[src/rtl/flag_cond_unit_pkg.sv]
// Shared definitions for the flag/condition unit: condition codes, flag bit
// positions inside {Z,V,N}, and the branch-resolution state encoding.
package flag_cond_unit_pkg;

  localparam logic [2:0] CC_NE = 3'b000;
  localparam logic [2:0] CC_EQ = 3'b001;
  localparam logic [2:0] CC_GT = 3'b010;
  localparam logic [2:0] CC_LT = 3'b011;
  localparam logic [2:0] CC_GE = 3'b100;
  localparam logic [2:0] CC_LE = 3'b101;
  localparam logic [2:0] CC_OV = 3'b110;
  localparam logic [2:0] CC_UN = 3'b111;

  localparam int FLG_Z = 2;
  localparam int FLG_V = 1;
  localparam int FLG_N = 0;

  typedef enum logic [1:0] {
    ST_IDLE = 2'd0,
    ST_WAIT = 2'd1,
    ST_RESP = 2'd2
  } br_state_t;

endpackage

[src/rtl/flag_cond_eval.sv]
// Pure combinational branch condition evaluator: condition code x {Z,V,N} -> taken.
module flag_cond_eval
  import flag_cond_unit_pkg::*;
(
  input  logic [2:0] ccc,
  input  logic [2:0] flags,
  output logic       taken
);

  logic z, v, n;

  assign z = flags[FLG_Z];
  assign v = flags[FLG_V];
  assign n = flags[FLG_N];

  // NOTE: assign a default before the case so no path leaves 'taken' unassigned (no latch).
  always_comb begin
    taken = 1'b0;
    case (ccc)
      CC_NE:   taken = !z;
      CC_EQ:   taken = z;
      CC_GT:   taken = !z && !n;
      CC_LT:   taken = n;
      CC_GE:   taken = z || (!z && !n);
      CC_LE:   taken = n || z;
      CC_OV:   taken = v;
      CC_UN:   taken = 1'b1;
      default: taken = 1'b0;
    endcase
  end

endmodule

[src/rtl/flag_cond_unit.sv]
// Flag register read side: holds committed Z/V/N, counts in-flight flag writers and
// resolves decode's branch conditions once all older writers commit (EX result forwarded).
module flag_cond_unit
  import flag_cond_unit_pkg::*;
#(
  parameter  int MAX_PEND = 3,
  localparam int CW       = $clog2(MAX_PEND + 1)
) (
  input  logic       clk,
  input  logic       rst_n,
  input  logic       issue_flag_wr,
  input  logic       flag_wen,
  input  logic [2:0] flag_d,
  input  logic       flush,
  input  logic       br_valid,
  input  logic [2:0] br_ccc,
  output logic       br_ready,
  output logic       br_done,
  output logic       br_taken,
  output logic [2:0] flags_q,
  output logic       pend_full,
  output logic       pend_err
);

  br_state_t     state, state_nxt;
  logic [CW-1:0] pending, pending_nxt;
  logic [CW-1:0] wait_cnt, wait_nxt;
  logic [CW-1:0] older;
  logic [2:0]    ccc_q, ccc_nxt;
  logic [2:0]    eval_ccc;
  logic [2:0]    flags_nxt;
  logic          taken_nxt;
  logic          eval_taken;
  logic          err_set;
  logic          accept;

  assign flags_nxt = flag_wen ? flag_d : flags_q;
  assign pend_full = (pending == CW'(MAX_PEND));
  assign br_ready  = (state == ST_IDLE);
  assign br_done   = (state == ST_RESP);
  assign accept    = br_ready && br_valid && !flush;

  // A commit in the acceptance cycle retires one older writer before the branch counts them.
  assign older = (flag_wen && (pending != '0)) ? pending - CW'(1) : pending;

  // In IDLE the incoming code is evaluated; while waiting, the latched one is.
  // flags_nxt already carries the forwarded commit value in both cases.
  assign eval_ccc = (state == ST_IDLE) ? br_ccc : ccc_q;

  flag_cond_eval u_eval (
    .ccc   (eval_ccc),
    .flags (flags_nxt),
    .taken (eval_taken)
  );

  always_comb begin
    pending_nxt = pending;
    err_set     = 1'b0;
    if (issue_flag_wr && !flag_wen) begin
      if (pend_full) err_set = 1'b1;
      else           pending_nxt = pending + CW'(1);
    end else if (flag_wen && !issue_flag_wr) begin
      if (pending == '0) err_set = 1'b1;
      else               pending_nxt = pending - CW'(1);
    end else if (flag_wen && issue_flag_wr && (pending == '0)) begin
      err_set = 1'b1;
    end
    if (flush) pending_nxt = '0;
  end

  always_comb begin
    state_nxt = state;
    wait_nxt  = wait_cnt;
    ccc_nxt   = ccc_q;
    taken_nxt = br_taken;
    case (state)
      ST_IDLE: begin
        if (accept) begin
          ccc_nxt = br_ccc;
          if (older == '0) begin
            state_nxt = ST_RESP;
            taken_nxt = eval_taken;
          end else begin
            state_nxt = ST_WAIT;
            wait_nxt  = older;
          end
        end
      end
      ST_WAIT: begin
        if (flush) begin
          state_nxt = ST_IDLE;
          wait_nxt  = '0;
        end else if (flag_wen) begin
          wait_nxt = wait_cnt - CW'(1);
          if (wait_cnt == CW'(1)) begin
            state_nxt = ST_RESP;
            taken_nxt = eval_taken;
          end
        end
      end
      ST_RESP: state_nxt = ST_IDLE;
      default: begin
        state_nxt = ST_IDLE;
        wait_nxt  = '0;
      end
    endcase
  end

  // NOTE: state registers use non-blocking assignments so every flop samples pre-edge values.
  always_ff @(posedge clk or negedge rst_n) begin
    if (!rst_n) begin
      state    <= ST_IDLE;
      pending  <= '0;
      wait_cnt <= '0;
      ccc_q    <= 3'b000;
      flags_q  <= 3'b000;
      br_taken <= 1'b0;
      pend_err <= 1'b0;
    end else begin
      state    <= state_nxt;
      pending  <= pending_nxt;
      wait_cnt <= wait_nxt;
      ccc_q    <= ccc_nxt;
      flags_q  <= flags_nxt;
      br_taken <= taken_nxt;
      if (err_set) pend_err <= 1'b1;
    end
  end

endmodule
[config.mk]
export PLATFORM = ihp-sg13g2
export DESIGN_NAME = flag_cond_unit
export DESIGN_NICKNAME = d
export VERILOG_FILES = /design/src/rtl/flag_cond_unit_pkg.sv /design/src/rtl/flag_cond_eval.sv /design/src/rtl/flag_cond_unit.sv
export SDC_FILE = /design/constraint.sdc
export NUM_CORES = 1
export LEC_CHECK = 0
export ABC_AREA = 1
export ABC_CLOCK_PERIOD_IN_PS = 2650
export BUFFER_PORTS_ARGS = -buffer_cell sg13g2_buf_2
export CAP_MARGIN = 20
export CORE_AREA = 18 18 81 84
export DETAILED_ROUTE_END_ITERATION = 16
export DIE_AREA = 0 0 99 102
export HOLD_SLACK_MARGIN = 0.1
export SLEW_MARGIN = 30
export SYNTH_ARGS = -nofsm -noshare
export SYNTH_HDL_FRONTEND = slang
export SYNTH_SLANG_ARGS = --single-unit
export TNS_END_PERCENT = 10
[constraint.sdc]
create_clock -name clk -period 2.65 [get_ports clk]
set_clock_uncertainty 0.2 [all_clocks]
set_input_delay 0.53 -clock clk [delete_from_list [all_inputs] [get_ports clk]]
set_output_delay 0.53 -clock clk [all_outputs]
set_load 0.02 [all_outputs]
==> PnR_summary.wiki <==
{| class="wikitable"
! Metric !! Value
|-
| Initial antenna violation count || 0
|-
| Post-layout nets || between 150 and 200
|-
| Setup TNS || 0 ns
|-
| Cell chosen for the clock root || buf_2
|-
| Maximum number of pins on one net before global-route repair || 9
|-
| Full die area || roughly 10,000 µm²
|-
| Number of DRC markers after the initial detailed-route iteration || 50
|-
| Amount of wire on Metal4 after detailed routing || slightly below 30 µm
|-
| Placer's final routability congestion estimate || 0.468
|-
| Number of distinct library cell variants in the gate-level netlist after synthesis || 17
|-
| Number of setup violations in the final report || 0
|-
| Ratio of total power to cell area || approximately 410 nW/µm²
|-
| FMAX || around 700 MHz
|-
| Number of buffers inserted during clock tree synthesis || 3
|-
| Metal2 wire length || around 1400 µm
|-
| Share of synthesized area occupied by flip-flops and latches || 0.441
|-
| Highest routing layer actually used || Metal4
|-
| Post-Syn Nets || 134
|-
| Element type at the critical path end || flip-flop
|-
| Total of max-cap violations || 0
|-
| Detailed-placement wirelength estimate || roughly 2200 µm
|-
| Number of synthesis warnings || 1
|-
| Initial standard-cell utilization of the core || 0.388
|-
| CTS Sinks || 14
|-
| Well Taps || 0
|-
| CP Cell Sequence || buf_2, buf_1, nor2_1, nand2b_1, inv_1, a21oi_1, o21ai_1, nand2_1, a21oi_2
|-
| Vert. Die Dim || roughly 100 µm
|-
| Min-Delay Path Class || reg -> reg
|-
| Proportion of power drawn by flip-flops and latches || 0.541
|-
| Via count || between 700 and 800
|-
| Final Max Slew Viols || 0
|-
| Worst slew margin || 0.904
|-
| Number of diodes || 0
|-
| Flip-flop cell with the highest count after synthesis || dfrbpq_1
|-
| Post-cts gate resize count || 0
|-
| Via count of the first global-routing pass || between 800 and 900
|-
| Required time at the worst-slack endpoint || about 2.5 ns
|-
| Residual DRC count || 0
|-
| Slowest cell delay on critical path || roughly 0.16 ns
|-
| Post-synthesis average cell area || 12.8 µm²
|-
| Final worst slack || ~1.2 ns
|-
| Leakage || around 150 nW
|-
| TritonCTS clock tree || built
|-
| Cell type with the largest total area after synthesis || dfrbpq_1
|-
| Highest ir drop seen on vdd || ~2.5 mV
|-
| Count of pins on the block boundary || 20
|-
| Share of the clock period used by the worst path after layout || 0.536
|-
| Combinational cell fraction of total power || 0.371
|-
| Top cells by instance count after synthesis || inv_1, nand2_1, dfrbpq_1, nor2_1, a21oi_1
|-
| Buffer count from post-CTS setup fixing || 0
|-
| Clock latency on the worst-skew pair || between 0.15 and 0.2 ns
|-
| Total Routing Usage GR || 0.0393
|-
| Largest buffer count on any clock path || 2
|-
| Internal || 0.493 mW
|-
| Floorplan row count || 17
|-
| RSZ-0062 raised after global routing || no
|-
| Cell with the biggest individual delay on the critical path || buf_1
|-
| Share of final-layout standard cells stronger than drive strength 1 || 0.219
|-
| Area of the core region || roughly 4000 µm²
|-
| Crit path DAT || around 1.3 ns
|-
| Power share of the clock group || 0.089
|-
| Post-Synthesis Cells || ~120
|-
| Slew at the pin with the worst max-slew slack || ~0.24 ns
|-
| Main area contributors after synthesis || dfrbpq_1, nand2_1, inv_1
|-
| Number of failing hold endpoints at the final stage || 0
|-
| Proportion of netlist area held by the largest area contributor || 0.441
|-
| Outcome || finished clean
|-
| Global-route wire length before repair || approximately 4400 µm
|-
| Hold slack || ~0.12 ns
|-
| Switching power || between 0.2 and 0.25 mW
|-
| Pre-CTS setup slack || 1.05 ns
|-
| Reg clk slew, reported paths || ~0.070 ns
|-
| Number of optimization iterations in the first detailed-route pass || 4
|-
| Final antenna-violating net count || 0
|-
| Total detailed-routing wirelength || between 2000 and 3000 µm
|-
| Time the final worst path needs with I/O delays and setup || between 1 and 1.5 ns
|-
| Signed area change from the synthesized netlist to the final layout || 13.6%
|-
| Vias per cell || about 5.3
|-
| Top-count cell post-synth || inv_1
|-
| Routed wirelength normalized by instance count || ~18 µm
|-
| Port Buffer Count || 19
|-
| Worst Setup Start Kind || input port
|-
| Post-synthesis sequential element count || 14
|-
| Metal3 Routed Length || ~1300 µm
|-
| Sw Share || 0.323
|-
| Post-synth design cell area || about 1600 µm²
|-
| Clock H-tree levels || 1
|-
| Max Fanout on Critical Path || 8
|-
| Die outline width || between 90 and 100 µm
|-
| Overflow after GRT || 0
|-
| Critical setup path kind || in -> reg
|-
| Max-fanout violation count || 0
|-
| Hold bufs inserted after CTS || 0
|}
flip-flops by register name, indices dropped and copies added (netlist names):
register	flops
ccc_q	3
flags_q	3
pending	2
state	2
wait_cnt	2
br_taken	1
pend_err	1
area by class of cell:
cell class | instances | area [µm²]
clock buffer | 3 | 27.2
fill | 259 | 2240
inverter | 25 | 140
multi-input combinational | 82 | 722
sequential | 14 | 686
timing repair buffer | 22 | 194
routing by layer:
layer   global-route usage  up-vias
Metal1                   -      436
Metal2              0.0893      322
Metal3              0.0695       10
Metal4                   0        0
Metal5                   0        -
cell families (layout without fill, tap and decap cells):
family	count (synthesis)	after routing	share of synthesized area
and+or+nand+nor	58	58	0.314
buffers and inverters	26	50	0.0956
AOI/OAI and AO/OA	22	22	0.132
DFF	14	14	0.441
xor gates and xnor gates	2	2	0.0186
per-stage QoR:
stage          instances  area (µm²)  utilization  total power [mW]
2_1_floorplan        122        1560            -             0.599
3_3_place_gp         143        1740        0.434             0.668
3_5_place_dp         143        1740        0.434             0.672
4_1_cts              146        1770        0.441             0.735
5_1_grt              146        1770        0.441             0.779
6_report             146        1770        0.441             0.729
placed cells by master, fill, tap and decap left out:
cell type / synthesis / layout
dfrbpq_1: 14 / 14
inv_1: 23 / 23
o21ai_1: 9 / 9
a21oi_2: 1 / 1
nand2b_2: 1 / 1
nor2_2: 5 / 5
buf_1: 0 / 3
a21oi_1: 12 / 12
xnor2_1: 2 / 2
inv_2: 2 / 2
nor3_1: 3 / 3
nor2b_1: 2 / 2
nand3_1: 6 / 6
nand2_1: 19 / 19
nor2_1: 14 / 14
buf_2: 1 / 22
nor3_2: 1 / 1
nand2b_1: 7 / 7
worst max-delay path: cells and delay by family:
family                 cells  cell delay [ns]
and+or+nand+nor            3             0.27
buffers and inverters      3             0.30
AOI/OAI and AO/OA          3             0.18
power by group through the flow:
stage / Combinational (mW) / Sequential [mW] / Clock (mW)
after global routing: 0.307 / 0.398 / 0.0733
after global placement: 0.268 / 0.401 / 0
after CTS: 0.272 / 0.395 / 0.0683
final: 0.270 / 0.394 / 0.0646
after detailed placement: 0.271 / 0.401 / 0
after floorplan: 0.199 / 0.399 / 0
final timing paths:
| kind | startpoint | endpoint | slack, ns | cells after the start |
|---|---|---|---|---|
| min in group asynchronous | rst_n | ccc_q[1] | 0.39 | 1 |
| worst max-delay path | flag_wen | br_taken | 1.23 | 9 |
| max in group asynchronous | rst_n | flags_q[1] | 1.57 | 2 |
| worst min-delay path | ccc_q[0] | ccc_q[0] | 0.12 | 2 |
| worst max register to register | state[0] | br_taken | 1.25 | 9 |
| worst min register to register | ccc_q[0] | ccc_q[0] | 0.12 | 2 |
(Power assumes the default switching activity.)
